This run uses the IHP SG13G2 PDK with a modified .lib file. The gates' delay, capacitance and power values were changed, so the results differ from those of the original IHP SG13G2. The other PDK files (.lef, .gds, wire RC) are unchanged.

File: config.mk
export PLATFORM = ihp-sg13g2
export DESIGN_NAME = av_burst_master
export DESIGN_NICKNAME = d
export VERILOG_FILES = /design/src/rtl/av_common.sv /design/src/rtl/av_burst_master.sv
export SDC_FILE = /design/constraint.sdc
export NUM_CORES = 1
export LEC_CHECK = 0
export BUFFER_PORTS_ARGS = -buffer_cell sg13g2_buf_2
export CAP_MARGIN = 20
export CELL_PAD_IN_SITES_DETAIL_PLACEMENT = 1
export CELL_PAD_IN_SITES_GLOBAL_PLACEMENT = 1
export CORE_UTILIZATION = 39
export CTS_BUF_LIST = sg13g2_buf_4 sg13g2_buf_8 sg13g2_buf_16
export DETAILED_ROUTE_END_ITERATION = 7
export LIB_FILES = /design/modified/sg13g2_stdcell_typ_1p20V_25C.lib
export MAX_ROUTING_LAYER = Metal4
export PLACE_DENSITY = 0.84
export SYNTH_ARGS = -nofsm -noshare
export SYNTH_HDL_FRONTEND = slang
export SYNTH_SLANG_ARGS = --single-unit
File: constraint.sdc
create_clock -name av_clk_i -period 1.3 [get_ports av_clk_i]
set_input_delay 0.13 -clock av_clk_i [delete_from_list [all_inputs] [get_ports av_clk_i]]
set_output_delay 0.13 -clock av_clk_i [all_outputs]
set_load 0.01 [all_outputs]
File: src/rtl/av_common.sv
// ---------------------------------------------------------------------------
// av_common
// Shared Avalon-MM definitions for the burst master and its neighbours:
//   - response codes carried on av_response_i
//   - READ/WRITE operation encodings used on the command interface
//   - burst master state encoding
//   - a small helper that classifies a response code as an error
// ---------------------------------------------------------------------------
package av_common;

    localparam logic [1:0] RESP_OKAY        = 2'b00;
    localparam logic [1:0] RESP_SLAVEERROR  = 2'b10;
    localparam logic [1:0] RESP_DECODEERROR = 2'b11;

    localparam logic OP_READ  = 1'b0;
    localparam logic OP_WRITE = 1'b1;

    typedef enum logic [1:0] {
        ST_IDLE    = 2'd0,
        ST_WR      = 2'd1,
        ST_RD_REQ  = 2'd2,
        ST_RD_DATA = 2'd3
    } burst_state_t;

    // Anything other than OKAY (including the reserved 01 code) is an error.
    function automatic logic resp_is_err(input logic [1:0] resp);
        return (resp != RESP_OKAY);
    endfunction

endpackage

File: src/rtl/av_burst_master.sv
// ---------------------------------------------------------------------------
// av_burst_master
// Turns one command (address, byteenable, beat count, direction) into a single
// Avalon-MM burst and reports completion with a one-cycle done pulse.
//
// Ports
//   av_clk_i, av_rst_i          clock, synchronous active-high reset
//   cmd_valid_i / cmd_ready_o   command handshake (ready only while idle)
//   cmd_write_i                 1 = write burst, 0 = read burst
//   cmd_addr_i, cmd_be_i,
//   cmd_count_i                 burst start address, byteenable, beat count
//                               (count 0 runs as a single beat)
//   wdata_i / wdata_valid_i /
//   wdata_ready_o               write-data stream into the burst
//   rdata_o / rdata_valid_o /
//   rdata_last_o                registered read-data stream, no backpressure
//   done_o / done_err_o         completion pulse, error flag valid with it
//   av_*_o                      Avalon-MM master request signals
//   av_waitrequest_i, av_readdatavalid_i,
//   av_response_i, av_readdata_i  Avalon-MM slave response signals
// ---------------------------------------------------------------------------
module av_burst_master
    import av_common::*;
#(
    parameter int dw     = 32,
    parameter int aw     = 32,
    parameter int burstw = 8
) (
    input  logic                av_clk_i,
    input  logic                av_rst_i,

    input  logic                cmd_valid_i,
    output logic                cmd_ready_o,
    input  logic                cmd_write_i,
    input  logic [aw-1:0]       cmd_addr_i,
    input  logic [dw/8-1:0]     cmd_be_i,
    input  logic [burstw-1:0]   cmd_count_i,

    input  logic [dw-1:0]       wdata_i,
    input  logic                wdata_valid_i,
    output logic                wdata_ready_o,

    output logic [dw-1:0]       rdata_o,
    output logic                rdata_valid_o,
    output logic                rdata_last_o,

    output logic                done_o,
    output logic                done_err_o,

    output logic [aw-1:0]       av_address_o,
    output logic [dw-1:0]       av_writedata_o,
    output logic [dw/8-1:0]     av_byteenable_o,
    output logic [burstw-1:0]   av_burstcount_o,
    output logic                av_write_o,
    output logic                av_read_o,

    input  logic                av_waitrequest_i,
    input  logic                av_readdatavalid_i,
    input  logic [1:0]          av_response_i,
    input  logic [dw-1:0]       av_readdata_i
);

    // The remaining-beat counter carries one spare bit so a full-size burst
    // (2^burstw-1 beats) never wraps.
    localparam logic [burstw:0]   REM_ONE   = {{burstw{1'b0}}, 1'b1};
    localparam logic [burstw-1:0] COUNT_ONE = {{(burstw-1){1'b0}}, 1'b1};

    burst_state_t        state_r;
    burst_state_t        state_s;

    logic [aw-1:0]       addr_r;
    logic [dw/8-1:0]     be_r;
    logic [burstw-1:0]   count_r;
    logic [burstw:0]     remaining_r;
    logic                err_r;

    logic                done_r;
    logic                done_err_r;
    logic [dw-1:0]       rdata_r;
    logic                rdata_valid_r;
    logic                rdata_last_r;

    logic                cmd_ready_s;
    logic                cmd_accept_s;
    logic [burstw-1:0]   cmd_count_s;
    logic                wr_beat_s;
    logic                rd_beat_s;
    logic                beat_s;
    logic                last_beat_s;
    logic                beat_err_s;

    // Command acceptance and beat qualification.
    always_comb begin
        cmd_ready_s  = (state_r == ST_IDLE) && !av_rst_i;
        cmd_accept_s = cmd_ready_s && cmd_valid_i;
        if (cmd_count_i == {burstw{1'b0}}) begin
            cmd_count_s = COUNT_ONE;
        end else begin
            cmd_count_s = cmd_count_i;
        end
        // A write beat moves only when data is offered and the slave takes it;
        // a master-side stall (wdata_valid_i low) does not count.
        wr_beat_s   = (state_r == ST_WR) && wdata_valid_i && !av_waitrequest_i;
        // Read data is honoured only while a read burst is collecting beats.
        rd_beat_s   = (state_r == ST_RD_DATA) && av_readdatavalid_i;
        beat_s      = wr_beat_s || rd_beat_s;
        last_beat_s = (remaining_r == REM_ONE);
        beat_err_s  = beat_s && resp_is_err(av_response_i);
    end

    // Next-state decode and Avalon request signals.
    always_comb begin
        state_s        = state_r;
        av_write_o     = 1'b0;
        av_read_o      = 1'b0;
        av_writedata_o = {dw{1'b0}};
        wdata_ready_o  = 1'b0;
        case (state_r)
            ST_IDLE: begin
                if (cmd_accept_s) begin
                    if (cmd_write_i == OP_WRITE) begin
                        state_s = ST_WR;
                    end else begin
                        state_s = ST_RD_REQ;
                    end
                end else begin
                    state_s = ST_IDLE;
                end
            end
            ST_WR: begin
                av_write_o     = wdata_valid_i;
                av_writedata_o = wdata_i;
                wdata_ready_o  = !av_waitrequest_i;
                if (wr_beat_s && last_beat_s) begin
                    state_s = ST_IDLE;
                end else begin
                    state_s = ST_WR;
                end
            end
            ST_RD_REQ: begin
                // One read command per burst, held until the slave accepts it.
                av_read_o = 1'b1;
                if (!av_waitrequest_i) begin
                    state_s = ST_RD_DATA;
                end else begin
                    state_s = ST_RD_REQ;
                end
            end
            ST_RD_DATA: begin
                if (rd_beat_s && last_beat_s) begin
                    state_s = ST_IDLE;
                end else begin
                    state_s = ST_RD_DATA;
                end
            end
            default: begin
                state_s = ST_IDLE;
            end
        endcase
    end

    // Burst context, beat counter, error flag and registered status outputs.
    always_ff @(posedge av_clk_i) begin
        if (av_rst_i) begin
            state_r       <= ST_IDLE;
            addr_r        <= {aw{1'b0}};
            be_r          <= {(dw/8){1'b0}};
            count_r       <= {burstw{1'b0}};
            remaining_r   <= {(burstw+1){1'b0}};
            err_r         <= 1'b0;
            done_r        <= 1'b0;
            done_err_r    <= 1'b0;
            rdata_r       <= {dw{1'b0}};
            rdata_valid_r <= 1'b0;
            rdata_last_r  <= 1'b0;
        end else begin
            state_r       <= state_s;
            done_r        <= 1'b0;
            done_err_r    <= 1'b0;
            rdata_valid_r <= 1'b0;
            rdata_last_r  <= 1'b0;
            if (cmd_accept_s) begin
                addr_r      <= cmd_addr_i;
                be_r        <= cmd_be_i;
                count_r     <= cmd_count_s;
                remaining_r <= {1'b0, cmd_count_s};
                err_r       <= 1'b0;
            end else begin
                if (beat_s) begin
                    remaining_r <= remaining_r - REM_ONE;
                end
                // An error beat marks the burst but does not cut it short.
                if (beat_err_s) begin
                    err_r <= 1'b1;
                end
                if (rd_beat_s) begin
                    rdata_r       <= av_readdata_i;
                    rdata_valid_r <= 1'b1;
                    rdata_last_r  <= last_beat_s;
                end
                if (beat_s && last_beat_s) begin
                    done_r     <= 1'b1;
                    done_err_r <= err_r || beat_err_s;
                end
            end
        end
    end

    assign cmd_ready_o     = cmd_ready_s;
    assign av_address_o    = addr_r;
    assign av_byteenable_o = be_r;
    assign av_burstcount_o = count_r;
    assign rdata_o         = rdata_r;
    assign rdata_valid_o   = rdata_valid_r;
    assign rdata_last_o    = rdata_last_r;
    assign done_o          = done_r;
    assign done_err_o      = done_err_r;

endmodule

File: ihp-sg13g2_excerpts/config.mk
# Excerpt of ihp-sg13g2/config.mk
# The design's config.mk overrides what is set with ?=.
export DONT_USE_CELLS += \
sg13g2_lgcp_1 \
sg13g2_sighold \
sg13g2_slgcp_1 \
sg13g2_dfrbp_2
export MIN_ROUTING_LAYER    ?= Metal2
export MAX_ROUTING_LAYER    ?= Metal5
File: ihp-sg13g2_excerpts/tech.lef
# Excerpt of ihp-sg13g2/lef/sg13g2_tech.lef
LAYER Metal1
  TYPE ROUTING ;
  DIRECTION HORIZONTAL ;
  PITCH 0.42 ;
  WIDTH 0.16 ;
END Metal1
LAYER Metal2
  TYPE ROUTING ;
  DIRECTION VERTICAL ;
  PITCH 0.48 ;
  WIDTH 0.20 ;
END Metal2
LAYER Metal3
  TYPE ROUTING ;
  DIRECTION HORIZONTAL ;
  PITCH 0.42 ;
  WIDTH 0.20 ;
END Metal3
LAYER Metal4
  TYPE ROUTING ;
  DIRECTION VERTICAL ;
  PITCH 0.48 ;
  WIDTH 0.20 ;
END Metal4
LAYER Metal5
  TYPE ROUTING ;
  DIRECTION HORIZONTAL ;
  PITCH 0.42 ;
  WIDTH 0.20 ;
END Metal5
# Excerpt of ihp-sg13g2/lef/sg13g2_stdcell.lef
SITE CoreSite
  CLASS CORE ;
  SIZE 0.48 BY 3.78 ;
END CoreSite
File: ihp-sg13g2_excerpts/setRC.tcl
# Excerpt of ihp-sg13g2/setRC.tcl
# kohm/um and pF/um, for estimates until the routed wires are extracted.
set_layer_rc -layer Metal2 -resistance 2.53519E-03 -capacitance 1.69121E-04
set_layer_rc -layer Metal3 -resistance 1.54329E-03 -capacitance 1.82832E-04
set_layer_rc -layer Metal4 -resistance 6.31424E-04 -capacitance 1.66454E-04
set_layer_rc -layer Metal5 -resistance 6.84051E-04 -capacitance 8.57431E-05
set_wire_rc -signal -resistance 2.07259E-03 -capacitance 1.73072E-04
set_wire_rc -clock -resistance 2.48603E-03 -capacitance 1.44812E-04
File: ihp-sg13g2_excerpts/modified/cells.lib
/* modified .lib: these are not the original PDK's values */
/* An excerpt, not the whole library; the values are the modified ones that the flow read. Cells:
   for some kinds of gate, the type with the most instances after synthesis (run 1). Some cells of
   the worst setup path after layout (run 1) are included. Some of that path's arcs have their delay
   table, with only the index points near the path's slews and loads. Where several tables fit an
   arc's edges, the slowest sets its delay; tables that set no delay on this path are left out.
   Further tables are examples, with their first few index points only. Everything else is left out.
   */
/* /design/modified/sg13g2_stdcell_typ_1p20V_25C.lib (modified) */
library (sg13g2_stdcell_typ_1p20V_25C) {
  delay_model : table_lookup;
  capacitive_load_unit (1,pf);
  leakage_power_unit : "1pW";
  time_unit : "1ns";
  voltage_unit : "1V";
  nom_voltage : 1.2;
  power_lut_template (POWER_7x7ds1) {
    variable_1 : input_transition_time;
    variable_2 : total_output_net_capacitance;
  }
  lu_table_template (TIMING_DELAY_7x7ds1) {
    variable_1 : input_net_transition;
    variable_2 : total_output_net_capacitance;
  }
  power_lut_template (passive_POWER_7x1ds1) {
    variable_1 : input_transition_time;
  }
  cell (sg13g2_a21oi_1) {
    area : 9.072;
    cell_leakage_power : 67.5414;
    pin (Y) {
      direction : "output";
      function : "!((A1*A2)+B1)";
      max_capacitance : 0.3;
      timing () {
        related_pin : "A1";
        timing_sense : negative_unate;
        timing_type : combinational;
        cell_rise (TIMING_DELAY_7x7ds1) {
          index_1 ("0.0186, 0.0966");
          index_2 ("0.001, 0.0234");
          values ( \
            "0.0478484, 0.182277", \
            "0.0741008, 0.215385" \
          );
        }
      }
      internal_power () {
        related_pin : "B1";
        rise_power (POWER_7x7ds1) {
          index_1 ("0.0186, 0.0966, 0.174");
          index_2 ("0.001, 0.0234");
          values ( \
            "0.00132287, 0.00158681", \
            "0.0012878, 0.00144001", \
            "0.00137864, 0.00139485" \
          );
        }
      }
    }
    pin (A1) {
      direction : "input";
      capacitance : 0.00310434;
      rise_capacitance : 0.0030755;
      fall_capacitance : 0.00313318;
    }
    pin (A2) {
      direction : "input";
      capacitance : 0.00314097;
      rise_capacitance : 0.00318869;
      fall_capacitance : 0.00309325;
    }
    pin (B1) {
      direction : "input";
      capacitance : 0.00296464;
      rise_capacitance : 0.00303726;
      fall_capacitance : 0.00289202;
    }
  }
  cell (sg13g2_and2_1) {
    area : 9.072;
    cell_leakage_power : 115.592;
    pin (X) {
      direction : "output";
      function : "(A*B)";
      max_capacitance : 0.3;
      timing () {
        related_pin : "B";
        timing_sense : positive_unate;
        timing_type : combinational;
        cell_rise (TIMING_DELAY_7x7ds1) {
          index_1 ("0.0966, 0.174, 0.3294");
          index_2 ("0.001, 0.0234, 0.039, 0.0648");
          values ( \
            "0.0854969, 0.143988, 0.18065, 0.240832", \
            "0.103202, 0.1627, 0.19941, 0.259702", \
            "0.128742, 0.190359, 0.227004, 0.287261" \
          );
        }
      }
    }
    pin (A) {
      direction : "input";
      capacitance : 0.00282224;
      rise_capacitance : 0.00282425;
      fall_capacitance : 0.00282022;
    }
    pin (B) {
      direction : "input";
      capacitance : 0.00281509;
      rise_capacitance : 0.00287434;
      fall_capacitance : 0.00275584;
    }
  }
  cell (sg13g2_buf_1) {
    area : 7.2576;
    cell_leakage_power : 71.7061;
    pin (X) {
      direction : "output";
      function : "A";
      max_capacitance : 0.3;
    }
    pin (A) {
      direction : "input";
      capacitance : 0.00194652;
      rise_capacitance : 0.00197175;
      fall_capacitance : 0.00192128;
    }
  }
  cell (sg13g2_buf_2) {
    area : 9.072;
    pin (X) {
      direction : "output";
      function : "A";
      max_capacitance : 0.6;
      timing () {
        related_pin : "A";
        timing_sense : positive_unate;
        timing_type : combinational;
        cell_rise (TIMING_DELAY_7x7ds1) {
          index_1 ("0.0186, 0.0966");
          index_2 ("0.001, 0.0468");
          values ( \
            "0.0297162, 0.0668871", \
            "0.0495595, 0.0873032" \
          );
        }
      }
    }
    pin (A) {
      direction : "input";
      capacitance : 0.00225256;
      rise_capacitance : 0.00229018;
      fall_capacitance : 0.00221495;
    }
  }
  cell (sg13g2_dfrbpq_1) {
    area : 48.9888;
    cell_leakage_power : 536.042;
    pin (Q) {
      direction : "output";
      function : "IQ";
      max_capacitance : 0.3;
      timing () {
        related_pin : "CLK";
        timing_sense : non_unate;
        timing_type : rising_edge;
        cell_fall (TIMING_DELAY_7x7ds1) {
          index_1 ("0.0186, 0.0966");
          index_2 ("0.001, 0.0234, 0.039");
          values ( \
            "0.135771, 0.184024, 0.214483", \
            "0.168867, 0.217231, 0.247811" \
          );
        }
      }
    }
    pin (CLK) {
      direction : "input";
      capacitance : 0.00315744;
      rise_capacitance : 0.00338506;
      fall_capacitance : 0.00289187;
      internal_power () {
        rise_power (passive_POWER_7x1ds1) {
          index_1 ("0.0186, 0.0966");
          values ( \
            "0.0104945, 0.0101275" \
          );
        }
      }
    }
    pin (D) {
      direction : "input";
      capacitance : 0.00161837;
      rise_capacitance : 0.00160686;
      fall_capacitance : 0.00162988;
    }
    pin (RESET_B) {
      direction : "input";
      capacitance : 0.00579879;
      rise_capacitance : 0.00581011;
      fall_capacitance : 0.00578935;
    }
    ff (IQ,IQN) {
      clear : "RESET_B'";
      clocked_on : "CLK";
      next_state : "D";
    }
  }
  cell (sg13g2_inv_1) {
    area : 5.4432;
    cell_leakage_power : 50.4026;
    pin (Y) {
      direction : "output";
      function : "!(A)";
      max_capacitance : 0.3;
      timing () {
        related_pin : "A";
        timing_sense : negative_unate;
        timing_type : combinational;
        cell_rise (TIMING_DELAY_7x7ds1) {
          index_1 ("0.0186, 0.0966, 0.174");
          index_2 ("0.001, 0.0234");
          values ( \
            "0.0125445, 0.0517871", \
            "0.0242984, 0.0777012", \
            "0.0301702, 0.0982283" \
          );
        }
      }
    }
    pin (A) {
      direction : "input";
      capacitance : 0.00263805;
      rise_capacitance : 0.00268566;
      fall_capacitance : 0.00259045;
    }
  }
  cell (sg13g2_mux2_1) {
    area : 18.144;
    cell_leakage_power : 160.12;
    pin (X) {
      direction : "output";
      function : "(!S*A0)+(S*A1)";
      max_capacitance : 0.3;
      timing () {
        related_pin : "A0";
        timing_sense : positive_unate;
        timing_type : combinational;
        cell_rise (TIMING_DELAY_7x7ds1) {
          index_1 ("0.0186, 0.0966, 0.174");
          index_2 ("0.001, 0.0234");
          values ( \
            "0.0715415, 0.135491", \
            "0.103701, 0.167952", \
            "0.125585, 0.190644" \
          );
        }
      }
    }
    pin (A0) {
      direction : "input";
      capacitance : 0.00236347;
      rise_capacitance : 0.00239956;
      fall_capacitance : 0.00232737;
    }
    pin (A1) {
      direction : "input";
      capacitance : 0.00245192;
      rise_capacitance : 0.00248787;
      fall_capacitance : 0.00241597;
    }
    pin (S) {
      direction : "input";
      capacitance : 0.00429276;
      rise_capacitance : 0.0043321;
      fall_capacitance : 0.00425343;
    }
  }
  cell (sg13g2_nand2_1) {
    area : 7.2576;
    cell_leakage_power : 73.9335;
    pin (Y) {
      direction : "output";
      function : "!(A*B)";
      max_capacitance : 0.3;
      timing () {
        related_pin : "B";
        timing_sense : negative_unate;
        timing_type : combinational;
        cell_fall (TIMING_DELAY_7x7ds1) {
          index_1 ("0.0186, 0.0966");
          index_2 ("0.001, 0.0234");
          values ( \
            "0.0227896, 0.0833138", \
            "0.0388014, 0.107289" \
          );
        }
      }
      internal_power () {
        related_pin : "B";
        rise_power (POWER_7x7ds1) {
          index_1 ("0.0186, 0.0966");
          index_2 ("0.001, 0.0234, 0.039");
          values ( \
            "0.00143861, 0.00154742, 0.00152922", \
            "0.00132611, 0.00144703, 0.00145086" \
          );
        }
      }
    }
    pin (A) {
      direction : "input";
      capacitance : 0.00308795;
      rise_capacitance : 0.00313257;
      fall_capacitance : 0.00304332;
    }
    pin (B) {
      direction : "input";
      capacitance : 0.00318659;
      rise_capacitance : 0.00331275;
      fall_capacitance : 0.00306041;
    }
  }
  cell (sg13g2_nor2_1) {
    area : 7.2576;
    cell_leakage_power : 58.8757;
    pin (Y) {
      direction : "output";
      function : "!(A+B)";
      max_capacitance : 0.3;
    }
    pin (A) {
      direction : "input";
      capacitance : 0.00301027;
      rise_capacitance : 0.00298206;
      fall_capacitance : 0.00303849;
    }
    pin (B) {
      direction : "input";
      capacitance : 0.00288987;
      rise_capacitance : 0.00296284;
      fall_capacitance : 0.00281689;
    }
  }
  cell (sg13g2_nor3_1) {
    area : 9.072;
    pin (Y) {
      direction : "output";
      function : "!(A+B+C)";
      max_capacitance : 0.3;
      timing () {
        related_pin : "B";
        timing_sense : negative_unate;
        timing_type : combinational;
        cell_rise (TIMING_DELAY_7x7ds1) {
          index_1 ("0.0186, 0.0966, 0.174");
          index_2 ("0.001, 0.0234, 0.039, 0.0648");
          values ( \
            "0.0378043, 0.143187, 0.215672, 0.335036", \
            "0.0511359, 0.158414, 0.231094, 0.350839", \
            "0.0595842, 0.17232, 0.245043, 0.364999" \
          );
        }
      }
    }
    pin (A) {
      direction : "input";
      capacitance : 0.00298087;
      rise_capacitance : 0.00294043;
      fall_capacitance : 0.0030213;
    }
    pin (B) {
      direction : "input";
      capacitance : 0.00299204;
      rise_capacitance : 0.00298252;
      fall_capacitance : 0.00300156;
    }
    pin (C) {
      direction : "input";
      capacitance : 0.00286977;
      rise_capacitance : 0.00294642;
      fall_capacitance : 0.00279313;
    }
  }
  cell (sg13g2_o21ai_1) {
    area : 9.072;
    cell_leakage_power : 141.837;
    pin (Y) {
      direction : "output";
      function : "!((A1+A2)*B1)";
      max_capacitance : 0.3;
      timing () {
        related_pin : "B1";
        timing_sense : negative_unate;
        timing_type : combinational;
        when : "(!A1 * A2)";
        cell_rise (TIMING_DELAY_7x7ds1) {
          index_1 ("0.0186, 0.0966");
          index_2 ("0.001, 0.0234");
          values ( \
            "0.025425, 0.100747", \
            "0.0484922, 0.142838" \
          );
        }
      }
    }
    pin (A1) {
      direction : "input";
      capacitance : 0.00380985;
      rise_capacitance : 0.00391452;
      fall_capacitance : 0.00370518;
    }
    pin (A2) {
      direction : "input";
      capacitance : 0.00377488;
      rise_capacitance : 0.00398612;
      fall_capacitance : 0.00356364;
    }
    pin (B1) {
      direction : "input";
      capacitance : 0.00362688;
      rise_capacitance : 0.00372857;
      fall_capacitance : 0.00352519;
    }
  }
  cell (sg13g2_or2_1) {
    area : 9.072;
    cell_leakage_power : 65.4901;
    pin (X) {
      direction : "output";
      function : "(A+B)";
      max_capacitance : 0.3;
      timing () {
        related_pin : "A";
        timing_sense : positive_unate;
        timing_type : combinational;
        cell_rise (TIMING_DELAY_7x7ds1) {
          index_1 ("0.0186, 0.0966, 0.174");
          index_2 ("0.001, 0.0234, 0.039");
          values ( \
            "0.052421, 0.113777, 0.15417", \
            "0.0869833, 0.148826, 0.189268", \
            "0.109272, 0.171924, 0.212327" \
          );
        }
      }
    }
    pin (A) {
      direction : "input";
      capacitance : 0.00224656;
      rise_capacitance : 0.00223796;
      fall_capacitance : 0.00225515;
    }
    pin (B) {
      direction : "input";
      capacitance : 0.00209038;
      rise_capacitance : 0.00213755;
      fall_capacitance : 0.0020432;
    }
  }
  cell (sg13g2_tiehi) {
    area : 7.2576;
    cell_leakage_power : 47.6142;
    pin (L_HI) {
      direction : "output";
      function : "1";
    }
  }
  cell (sg13g2_xnor2_1) {
    area : 14.5152;
    cell_leakage_power : 212.296;
    pin (Y) {
      direction : "output";
      function : "!(A^B)";
      max_capacitance : 0.3;
      timing () {
        related_pin : "A";
        timing_sense : non_unate;
        timing_type : combinational;
        cell_rise (TIMING_DELAY_7x7ds1) {
          index_1 ("0.0186, 0.0966, 0.174");
          index_2 ("0.001, 0.0234");
          values ( \
            "0.0342695, 0.117441", \
            "0.0516208, 0.137707", \
            "0.0623997, 0.155211" \
          );
        }
      }
    }
    pin (A) {
      direction : "input";
      capacitance : 0.00657749;
      rise_capacitance : 0.00661633;
      fall_capacitance : 0.00653866;
    }
    pin (B) {
      direction : "input";
      capacitance : 0.00595332;
      rise_capacitance : 0.00597824;
      fall_capacitance : 0.0059284;
    }
  }
}
The following results are with the modified .lib, not the original.
### Word-level counts from Yosys, hierarchy flattened

Index checks and enable logic that the tools add are counted.

| word-level totals | value |
|---|---|
| flip-flop bits (word level) | 92 |
| latch bits | 0 |
| bits in writable memories | 0 |
| ROM bits | 0 |
| output and inout bits | 116 |
| word-level logic and storage cells | 56 |
| memories | 0 |

| operators by class | value |
|---|---|
| $add $sub $neg | 1 |
| $mul | 0 |
| divide/modulo/power cells | 0 |
| order comparisons | 0 |
| equality and inequality tests | 4 |
| shift-type cells | 0 |
| multiplexer cells | 15 |
| bitwise operators | 3 |
| reduce and logical (&&, ||, !) cells | 21 |

Operators with widths:

| operator | number |
|---|---|
| 2-to-1 mux 32 bit | 1 |
| 2-to-1 mux 8 bit | 3 |
| equality test 9 x 1 -> 1 bit, second input constant | 1 |
| logical AND 1 bit | 9 |
| subtractor 9 x 1 -> 9 bit, second input constant | 1 |
| logical NOT 8 bit | 1 |
| case mux 2 bit (4 select lines) | 1 |
| 2-to-1 mux 1 bit | 7 |
| 2-to-1 mux 2 bit | 3 |
| OR reduction 3 bit | 2 |
| equality test 2 bit, second input constant | 2 |
| nonzero test 2 bit | 2 |
| inverter 1 bit | 3 |
| equality test 2 x 1 -> 1 bit, second input constant | 1 |
| logical NOT 1 bit | 2 |
| logical NOT 2 bit | 1 |
| logical OR 1 bit | 2 |
| AND reduction 2 bit | 1 |
| OR reduction 2 bit | 1 |

### Logic depth before layout (Yosys ltp)

Gate-level depths: netlist (run 1).

| depth | value |
|---|---|
| depth after elaboration | 7 |
| gate-level depth with buffers | 8 |

### Least setup slack after synthesis (run 1)

OpenSTA, ideal clock, no wires.

| timing path | value |
|---|---|
| path kind | register to register |
| from | register remaining_r[0] |
| to | register remaining_r[5] |
| data arrival time | 0.603 ns |
| setup slack | 0.587 ns |
| cell stages (with the launch flop) | 6 |
| buffers on the path | 1 |
| cell sequence | dfrbpq_1 or2_1 buf_2 or4_1 o21ai_1 a21oi_1 |

| between the ends | value |
|---|---|
| cells in the longest elaborated chain, start to end | 3 |

Ends and longest elaborated chain:

| item | RTL line | RTL |
|---|---|---|
| from (decl) | av_burst_master.sv:74 | `logic [burstw:0] remaining_r;` |
| from (signal assigned) | av_burst_master.sv:169 | `remaining_r <= {(burstw+1){1'b0}};` |
| from (signal assigned) | av_burst_master.sv:186 | `remaining_r <= {1'b0, cmd_count_s};` |
| from (signal assigned) | av_burst_master.sv:190 | `remaining_r <= remaining_r - REM_ONE;` |
| subtractor 9 x 1 -> 9 bit | av_burst_master.sv:190 |  |
| 2-to-1 mux 8 bit | av_burst_master.sv:189 | `if (beat_s) begin` |
| 2-to-1 mux 8 bit | av_burst_master.sv:182 | `if (cmd_accept_s) begin` |

No other way between the ends. The select of a mux whose other input is x is not followed.
A chain may end at the register's enable or synchronous reset.

### Final worst setup path (run 1)

| timing path | value |
|---|---|
| from | register state_r[1] |
| to | register be_r[0] (netlist: av_byteenable_o[0]) |

| between the ends | value |
|---|---|
| cells in the longest elaborated chain, start to end | 3 |

Ends and longest elaborated chain:

| item | RTL line | RTL |
|---|---|---|
| from (decl) | av_burst_master.sv:68 | `burst_state_t state_r;` |
| from (signal assigned) | av_burst_master.sv:177 | `state_r <= state_s;` |
| logical NOT 2 bit | av_burst_master.sv:94 | `cmd_ready_s = (state_r == ST_IDLE) && !av_rst_i;` |
| logical AND 1 bit | av_burst_master.sv:94 |  |
| logical AND 1 bit | av_burst_master.sv:95 | `cmd_accept_s = cmd_ready_s && cmd_valid_i;` |
| to (signal assigned) | av_burst_master.sv:167 | `be_r <= {(dw/8){1'b0}};` |
| to (signal assigned) | av_burst_master.sv:184 | `be_r <= cmd_be_i;` |
| to (decl) | av_burst_master.sv:72 | `logic [dw/8-1:0] be_r;` |

No other way between the ends.

### Use of the excerpt's cells after synthesis (run 1)

Instances and area:

| cell | number | area of all instances (sq um) |
|---|---|---|
| nand2_1 | 105 | 762.0 |
| dfrbpq_1 | 92 | 4507.0 |
| a21oi_1 | 47 | 426.4 |
| o21ai_1 | 44 | 399.2 |
| and2_1 | 35 | 317.5 |
| buf_1 | 22 | 159.7 |
| buf_2 | 12 | 108.9 |
| inv_1 | 11 | 59.9 |
| nor2_1 | 10 | 72.6 |
| nor3_1 | 7 | 63.5 |
| or2_1 | 2 | 18.1 |
| mux2_1 | 1 | 18.1 |
| xnor2_1 | 1 | 14.5 |
| tiehi | 1 | 7.3 |
| types not in the excerpt (15) | 81 | 846.9 |
| all cells | 471 | 7781.6 |

### Worst setup path after layout (run 1), arc by arc

Extracted parasitics: loads include the wires, and delays are computed at the effective capacitance, not at the whole load.

| launch | value |
|---|---|
| path kind | register to register |
| clock arrival at the launching flip-flop | 0.1338 ns |

Arcs:

| cell | timing arc | edges | wire delay to the input (ns) | slew at the input (ns) | load capacitance (pF) | arc delay (ns) | output arrival (ns) |
|---|---|---|---|---|---|---|---|
| dfrbpq_1 | CLK->Q | rise->fall | 0.0000 | 0.0130 | 0.0304 | 0.1952 | 0.3290 |
| nor3_1 | B->Y | fall->rise | 0.0004 | 0.0869 | 0.0234 | 0.1565 | 0.4859 |
| and2_1 | B->X | rise->rise | 0.0003 | 0.1683 | 0.0289 | 0.1740 | 0.6602 |
| buf_1 | A->X | rise->rise | 0.0006 | 0.1055 | 0.0310 | 0.0914 | 0.7521 |
| buf_2 | A->X | rise->rise | 0.0004 | 0.0701 | 0.0338 | 0.0693 | 0.8219 |
| buf_1 | A->X | rise->rise | 0.0005 | 0.0418 | 0.0367 | 0.0859 | 0.9083 |
| nand2_1 | B->Y | rise->fall | 0.0006 | 0.0822 | 0.0100 | 0.0628 | 0.9717 |
| o21ai_1 | B1->Y | fall->rise | 0.0002 | 0.0468 | 0.0032 | 0.0420 | 1.0140 |

| at the end point | value |
|---|---|
| data arrival time | 1.0140 ns |
| data required time | 1.3165 ns |
| setup slack | 0.3025 ns |

The following results are with the modified .lib, not the original.
==> impl_results.md, run 1 <==
* Status: finished with violations
* Failing checks: max-fanout violations
* Static leakage at 383 nW
* First-pass GRT wire length at 33,100 um
* Grt total ovfl at 0
* Overall routed net length at 22,400 um
* Antenna viol nets, final at 0
* R2R setup slack at 0.30 ns
* Hold Path Class: input pin to flop
* FF-to-FF path depth at 7
* Slew headroom at 90.5%
* Worst path arrival time at 1.01 ns
* Post-Syn Instances at 471
* Die Y at 176 um
* Clk_skew at 0.00467 ns
* Worst VDD drop at 0.00750 V
* CTS buffer count at 17
* CTS Buffer Depth at 2
* Initial antenna violation count at 0
* Rows at 36
* Core footprint at 0.0191 mm2
* Largest net degree at the start of global routing at 17
* CP Capture Type: flop
* Routed length per instance at 27.2 um
* Final nets at 937
* Root buf cell: buf_8
* Final Slew Violations at 0
* N_taps at 0
* Die ar. at 0.0311 mm2
* Fin crit share at 76.7%
* Commonest non-fill, non-tap cell in the layout: buf_2
* Worst Hold End: remaining_r[7]
* Fin crit period at 0.997 ns
* Max cap viols at 0
* Post-Place Cell Area at 0.0105 mm2
* Max-fanout violation count at 1
* PD cells at 672 mW/mm2
* Worst-path fanout max at 8
* Most frequent cells in the layout: buf_2, nand2_1, dfrbpq_1, tiehi, a21oi_1
* Setup CP Type: flop to flop
* Hold Fails Final Rpt at 0
* Dpl hpwl at 18,300 um
* Synthesized area at 0.00778 mm2
* Yosys warns at 1
* 1st-pass router iterations at 4
* Clock-pin slew on the worst setup and hold paths at 0.01 ns
* Clock sinks at 92
* Layout area overhead at 45.9%
* Post-route cell area at 0.0114 mm2
* Yosys reg bits at 92
* Dpl cells at 801
* GPL Wtd Cong at 0.704
* Clock tree from TritonCTS: done
* Worst hold slack at 0.114 ns
* Worst-margin pin slew at 0.238 ns
* Reg-to-reg critical path startpoint: state_r[1]
* Die width at 176 um
* I/O pin cnt at 233
* Overall Power at 7.63 mW
* H-tree depth at 4
* Worst R2R End: av_byteenable_o[0]
* Via count at 4,151
* Startpoint types: flop
* Data required time of the critical path at 1.32 ns
* Post-synthesis cell type count at 29
* Postcts setup bufs at 0
* Mapped Avg Cell Area at 16.5 um2
* Initial Util at 40.7%
* Number of DRC markers in iteration 0 at 182
* Setup WS pre-CTS at 0.311 ns
* Setup TNS at 0 ns
* Total Routing Usage GR at 13.2%
* Final WS setup at 0.303 ns
* Hold Path Depth at 3
* # port buffers at 232
* Vias/cell at 5.05
* Setup-failing EPs final at 0
* Post-CTS resize count at 0
* Clock Latency Late Sink at 0.13 ns
* Ant diodes at 0
* Peak Freq at 1000 MHz
* Core Util, Final at 59.3%
* Share of layout cells above drive strength 1 at 31.1%
* Sequential element share of the synthesized area at 57.9%
* RSZ-0062 raised after global routing: no
* Number of remaining DRC errors at 0
* Min-delay src: cmd_count_i[7]
* Fillers at 1,349
* Vias in the first global route at 4,501
* Non-Filler Instances at 822
* Post-CTS Hold Buffers at 0
state kept, by name, summed over array words and instances, names as in the netlist, 2 cells and up:
name,cells
remaining_r,9
rdata_o,32
state_r,2
av_address_o,32
av_burstcount_o,8
av_byteenable_o,4
final cells by class:
type | count | area [um2] | share of cell area [%]
timing repair buffer | 276 | 2430 | 21.4
multi-input combinational | 330 | 2890 | 25.4
clock buffer | 21 | 807 | 7.11
inverter | 11 | 59.9 | 0.527
tie | 92 | 668 | 5.88
sequential | 92 | 4510 | 39.7
how the worst max path moves through the flow:
stage | start | endpoint | slack (ns) | depth (start not counted)
6_report | state_r[1] | av_byteenable_o[0] | 0.30 | 7
5_1_grt | state_r[1] | av_byteenable_o[0] | 0.22 | 7
4_1_cts | state_r[1] | rdata_o[5] | 0.30 | 6
3_5_place_dp | state_r[1] | rdata_o[5] | 0.31 | 6
3_3_place_gp | state_r[1] | av_address_o[6] | 0.36 | 7
2_1_floorplan | remaining_r[0] | remaining_r[5] | 0.59 | 5
routing by layer:
layer,wire (um),GRT usage [%]
Metal3,10100,15.0
Metal4,270,0
Metal5,0,-
Metal2,12000,24.0
Yosys cell counts:
cell type / instances / area (um2)
a21o_1: 3 / 38.1
a21oi_1: 47 / 426
a21oi_2: 2 / 29.0
a221oi_1: 2 / 29.0
a22oi_1: 10 / 108
and2_1: 35 / 318
and3_1: 3 / 38.1
buf_1: 22 / 160
buf_2: 12 / 109
buf_4: 2 / 29.0
buf_8: 1 / 23.6
dfrbpq_1: 92 / 4510
inv_1: 11 / 59.9
mux2_1: 1 / 18.1
nand2_1: 105 / 762
nand2b_1: 38 / 345
nand3_1: 2 / 18.1
nand3b_1: 1 / 12.7
nand4_1: 1 / 10.9
nor2_1: 10 / 72.6
nor2b_1: 8 / 72.6
nor3_1: 7 / 63.5
nor4_1: 6 / 65.3
o21ai_1: 44 / 399
or2_1: 2 / 18.1
or3_1: 1 / 12.7
or4_1: 1 / 14.5
tiehi: 1 / 7.26
xnor2_1: 1 / 14.5
logic make-up (layout without fill, tap and decap cells):
family,after synthesis,after routing,share of synthesized area [%]
flops,92,92,57.9
other cells,1,92,0.0933
simple gates,220,220,23.4
xor+xnor,1,1,0.187
buf+inv,48,308,4.90
compound gates,108,108,13.2
mux,1,1,0.233
where the power goes:
| part | total [mW] | internal [mW] | switching (mW) |
|---|---|---|---|
| Clock | 2.96 | 2.10 | 0.859 |
| Sequential | 3.92 | 3.85 | 0.0699 |
| Combinational | 0.751 | 0.335 | 0.416 |
critical path, stage by stage (launching register included):
cell and delay [ns]:
dfrbpq_1 0.20, nor3_1 0.16, and2_1 0.17, buf_1 0.09
buf_2 0.07, buf_1 0.09, nand2_1 0.06, o21ai_1 0.04
(Power assumes the default switching activity.)
==> inputs of run 2 (changes only) <==
CORE_UTILIZATION = 36   (was 39)
PLACE_DENSITY = 0.78   (was 0.84)
clock period = 1 ns   (was 1.3 ns; I/O delays follow)
The following results are with the modified .lib, not the original.
==> run 2 against run 1 <==
Compared with the run above:
- the run still ends with max-fanout violations unresolved
- die area is 6.7% higher
- wire length decreased by 2.8%
- sequential share of layout area is 0.23 points lower
- non-clock buffer count increased by 7
- total power increased by 30%
- hold slack worse by 0.039 ns
- clock skew is 0.0019 ns higher
- final area rose by 0.59%
- critical path depth fell by 1
- via count down 0.94%
- clock power grew 31%
- largest power group unchanged
==> impl_results.md, run 2 (synthesized netlist as in run 1, its figures left out) <==
* Gate power share at 9.8%
* Data required time of the critical path at 1.02 ns
* Min-delay src: av_rst_i
* H-tree depth at 4
* Commonest non-fill, non-tap cell in the layout: buf_2
* Clock Latency Late Sink at 0.13 ns
* Setup-failing EPs final at 0
* Max cap viols at 0
* Most frequent cells in the layout: buf_2, nand2_1, dfrbpq_1, tiehi, a21oi_1
* Slew headroom at 91.2%
* Worst path arrival time at 0.91 ns
* # port buffers at 232
* Clock-pin slew on the worst setup and hold paths at 0.01 ns
* RSZ-0062 raised after global routing: no
* Overall routed net length at 21,800 um
* Hold Path Class: input pin to flop
* Switching fraction of total power at 17.7%
* FF-to-FF path depth at 6
* Hold Path Depth at 2
* CP Capture Type: flop
* Via count at 4,112
* Fin crit period at 0.890 ns
* Reg-to-reg critical path startpoint: state_r[1]
* CP dominant cell by count: buf_1
* Metal3 Track Usage GR at 14.1%
* Hold Fails Final Rpt at 0
* Final WS setup at 0.110 ns
* Die Y at 182 um
* Worst-path fanout max at 8
* Initial antenna violation count at 0
* Layer carrying the most global-route usage: Metal2
* Post-CTS Hold Buffers at 0
* Seq pwr share at 51.3%
* Vias/cell at 4.96
* Setup CP Type: flop to flop
* Rows at 38
* Clk network pwr share at 38.9%
* Final Slew Violations at 0
* Ant diodes at 0
* Clock tree from TritonCTS: done
* Routed length per instance at 26.3 um
* Status: finished with violations
* Number of remaining DRC errors at 0
* Dpl hpwl at 18,400 um
* Crit path launch: state_r[1]
* Largest net degree at the start of global routing at 17
* CTS buffer count at 17
* 1st-pass router iterations at 4
* Max-fanout violation count at 1
* PD cells at 870 mW/mm2
* Int Power at 8.18 mW
* Antenna viol nets, final at 0
* Die width at 182 um
* Die ar. at 0.0331 mm2
* Initial Util at 37.0%
* Metal4 Usage GRT at 0%
* Number of DRC markers in iteration 0 at 153
* CP max-delay cell: dfrbpq_1
* Vias in the first global route at 4,570
* Setup TNS at 0 ns
* Core Util, Final at 54.3%
* Setup WS pre-CTS at 0.0790 ns
* N_taps at 0
* Total Routing Usage GR at 12.0%
* Fin crit share at 89.0%
* First-pass GRT wire length at 32,800 um
* CP cell instances: and3_1 > buf_1 > buf_1 > buf_1 > nand2_1 > a21oi_1
* Failing checks: max-fanout violations
* GPL Wtd Cong at 0.733
* Worst VDD drop at 0.0111 V
* Clock sinks at 92
* CP max stage delay at 0.22 ns
* Root buf cell: buf_8
* Layout area overhead at 46.8%
* Clk_skew at 0.00659 ns
* Core footprint at 0.0210 mm2
* Share of layout cells above drive strength 1 at 31.8%
* I/O pin cnt at 233
* Final nets at 944
* Peak Freq at 1120 MHz
* Worst-margin pin slew at 0.220 ns
* Startpoint types: flop
* CTS Buffer Depth at 2
* GR Layer Usage Metal2 at 21.3%
* Static leakage at 479 nW
* Switch Pwr at 1.76 mW
* Grt total ovfl at 0
[run 2: layout make-up]
type,instances,area (um2)
Timing Repair Buffer,283,2490
Fill cell,1487,9610
Multi-Input combinational cell,330,2890
Sequential cell,92,4510
Clock buffer,21,807
Inverter,11,59.9
Tie cell,92,668
[run 2: critical path, delay by kind of cell (launching register included)]
family,cells,cell delay [ns]
simple gates,2,0.22
compound gates,1,0.08
buf+inv,3,0.27
flops,1,0.22
[run 2: worst paths after layout]
kind | end | slack, ns
worst min-delay path | rdata_last_o | 0.07
worst max-delay path | rdata_o[19] | 0.11
worst min register to register | done_err_o | 0.24
worst max register to register | rdata_o[19] | 0.11
[run 2: power groups by stage]
| stage | clock [mW] | combinational [mW] | sequential (mW) |
|---|---|---|---|
| 6_report | 3.87 | 0.974 | 5.09 |
| 5_1_grt | 4.06 | 1.07 | 5.11 |
| 4_1_cts | 3.93 | 0.975 | 5.10 |
| 3_5_place_dp | 0 | 0.969 | 5.11 |
| 3_3_place_gp | 0 | 0.938 | 5.11 |
| 2_1_floorplan | 0 | 0.452 | 5.12 |
[run 2: per-layer routing]
metal	wire length, um	vias to the layer above
Metal1	-	2246
Metal2	11700	1846
Metal3	10000	20
Metal4	97	0
Metal5	0	-
[run 2: through the flow]
stage	hold WS [ns]	area (um2)	power (mW)	instances
2_1_floorplan	0.171	8440	5.57	562
3_3_place_gp	0.211	10600	6.05	808
3_5_place_dp	0.211	10600	6.08	808
4_1_cts	0.0716	11400	10.0	829
5_1_grt	0.0658	11400	10.3	829
6_report	0.0743	11400	9.93	829
[run 2: what timing repair did]
item,4_1_cts,5_1_grt
setup buffers,0,0
setup endpoints to repair,0,6
gates resized for setup,0,2
==> inputs of run 3 (changes only) <==
BUFFER_PORTS_ARGS = default   (was -buffer_cell sg13g2_buf_2)
CORE_UTILIZATION = 40   (was 36)
DONT_BUFFER_PORTS = 1   (was default)
PLACE_DENSITY = 0.68   (was 0.78)
The following results are with the modified .lib, not the original.
==> run 3 against run 2 <==
Compared with the run above:
- the flow still finishes with violations (max-fanout violations)
- final cell count shrank 30%
- register-to-register slack better by 0.06 ns
- count of clock-buffer cells in the layout unchanged
- sequential power rose by 1%
- via count is 20% lower
- non-clock buffer count fell by 245
- sequential share of layout area rose by 9.5 points
- largest cell class unchanged
- highest routed layer unchanged
==> impl_results.md, run 3 (synthesized netlist as in run 1, its figures left out) <==
* Most frequent cells in the layout: nand2_1, tiehi, dfrbpq_1
* Max cap viols at 0
* CP Capture Type: output port
* Clock tree from TritonCTS: done
* Grt total ovfl at 0
* Setup TNS at 0 ns
* Worst hold slack at 0.0197 ns
* Crit path launch: state_r[0]
* Hold Path Class: input pin to flop
* Non-Filler Instances at 584
* Max-fanout violation count at 1
* Dpl hpwl at 15,100 um
* Fin crit share at 89.4%
* 1st-pass router iterations at 4
* Failing checks: max-fanout violations
* Post-CTS Hold Buffers at 0
* First-pass GRT wire length at 28,200 um
* Worst R2R End: av_burstcount_o[3]
* Min-delay src: av_rst_i
* Setup CP Type: flop to output port
* Peak Freq at 1120 MHz
* Rows at 36
* Share of layout cells above drive strength 1 at 4.97%
* N_taps at 0
* Total Routing Usage GR at 11.6%
* Antenna viol nets, final at 0
* Startpoint types: flop
* Worst Path Buf+Inv at 4
* Setup WS pre-CTS at 0.123 ns
* PD cells at 1030 mW/mm2
* Static leakage at 500 nW
* Clock sinks at 92
* Root buf cell: buf_8
* Top cell family by delay on the critical path: buffers and inverters
* Overall routed net length at 18,700 um
* Die Y at 174 um
* Fin crit period at 0.894 ns
* Hold Fails Final Rpt at 0
* Routed length per instance at 32.0 um
* Initial antenna violation count at 0
* I/O pin cnt at 233
* Final WS setup at 0.106 ns
* Final nets at 699
* Fillers at 1,270
* Uppermost routed layer: Metal4
* Clock Latency Late Sink at 0.13 ns
* Setup-failing EPs final at 0
* Vias/cell at 5.65
* Commonest non-fill, non-tap cell in the layout: nand2_1
* Worst-margin pin slew at 0.220 ns
* Number of remaining DRC errors at 0
* CP max stage delay at 0.18 ns
* Initial Util at 41.1%
* Routed wl Metal4 at 173 um
* CP cell instances: nor2b_1 > buf_2 > buf_1 > buf_1 > buf_2 > and2_1
* Worst VDD drop at 0.00844 V
* Die ar. at 0.0304 mm2
* Data required time of the critical path at 0.90 ns
* Core footprint at 0.0189 mm2
* CP max-delay cell: dfrbpq_2
* R2R setup slack at 0.17 ns
* # port buffers at 0
* Dpl cells at 563
* DRT Metal2 WL at 10,300 um
* Ant diodes at 0
* Status: finished with violations
* Number of DRC markers in iteration 0 at 96
* FF-to-FF path depth at 7
* CTS buffer count at 17
* Vias in the first global route at 3,564
* Overall Power at 9.51 mW
* GPL Wtd Cong at 0.675
* CTS Buffer Depth at 2
* Layout area overhead at 18.4%
* Clock-pin slew on the worst setup and hold paths at 0.01 ns
* Slew headroom at 91.2%
* Final Slew Violations at 0
* Hold Path Depth at 1
* Die width at 174 um
* Reg-to-reg critical path startpoint: state_r[1]
* Worst path arrival time at 0.79 ns
* Worst Hold End: remaining_r[7]
* Clk_skew at 0.00184 ns
* Largest net degree at the start of global routing at 85
* Worst-path fanout max at 8
* H-tree depth at 4
* Via count at 3,300
* Metal3 WL post-DR at 8260 um
* RSZ-0062 raised after global routing: no
run 3: cell count changes in the layout (fill, tap and decap cells not counted), moves of 2 or more:
cell      before  now
buf_1         44   34
buf_2        239    4
dfrbpq_1      92   90
dfrbpq_2       0    2
run 3: repair_timing:
item                       CTS  global route
setup buffers                0             0
gates resized for setup      0             4
setup endpoints to repair    0             8
run 3: area by class of cell:
type	count	area (um2)	area share, %
Timing Repair Buffer	38	283	3.07
Tie cell	92	668	7.25
Inverter	11	59.9	0.650
Clock buffer	21	807	8.76
Multi-Input combinational cell	330	2890	31.3
Sequential cell	92	4510	48.9
run 3: power by group:
group	switching, mW	total, mW	internal [mW]
logic	0.345	0.523	0.179
registers	0.148	5.16	5.01
clock network	1.11	3.83	2.73
total	1.60	9.51	7.91
run 3: through the flow:
| stage | util (%) | instance area (um2) |
|---|---|---|
| global route | 48.6 | 9220 |
| detailed placement | 44.3 | 8400 |
| floorplan | - | 8440 |
| global placement | 44.3 | 8400 |
| CTS | 48.6 | 9210 |
| finish | 48.6 | 9220 |
run 3: per-layer routing:
metal	track usage (%)	vias to the layer above
Metal1	-	1752
Metal4	0.0297	0
Metal3	13.0	35
Metal2	21.4	1513
Metal5	-	-
run 3: how the worst max path moves through the flow:
stage                        endpoint  slack, ns  depth (start not counted)
finish              av_writedata_o[4]       0.11                          6
floorplan              remaining_r[5]       0.29                          5
detailed placement        rdata_o[22]       0.12                          6
global route        av_writedata_o[4]       0.02                          6
global placement          rdata_o[22]       0.16                          6
CTS                 av_writedata_o[4]      0.004                          6
run 3: worst register-to-register path, delay by kind of cell, from the launching register on:
| kind | cells | stage delay, ns |
|---|---|---|
| buffers and inverters | 4 | 0.27 |
| AO/OA/AOI/OAI | 2 | 0.21 |
| flip-flops | 1 | 0.18 |
| AND/OR/NAND/NOR | 1 | 0.08 |
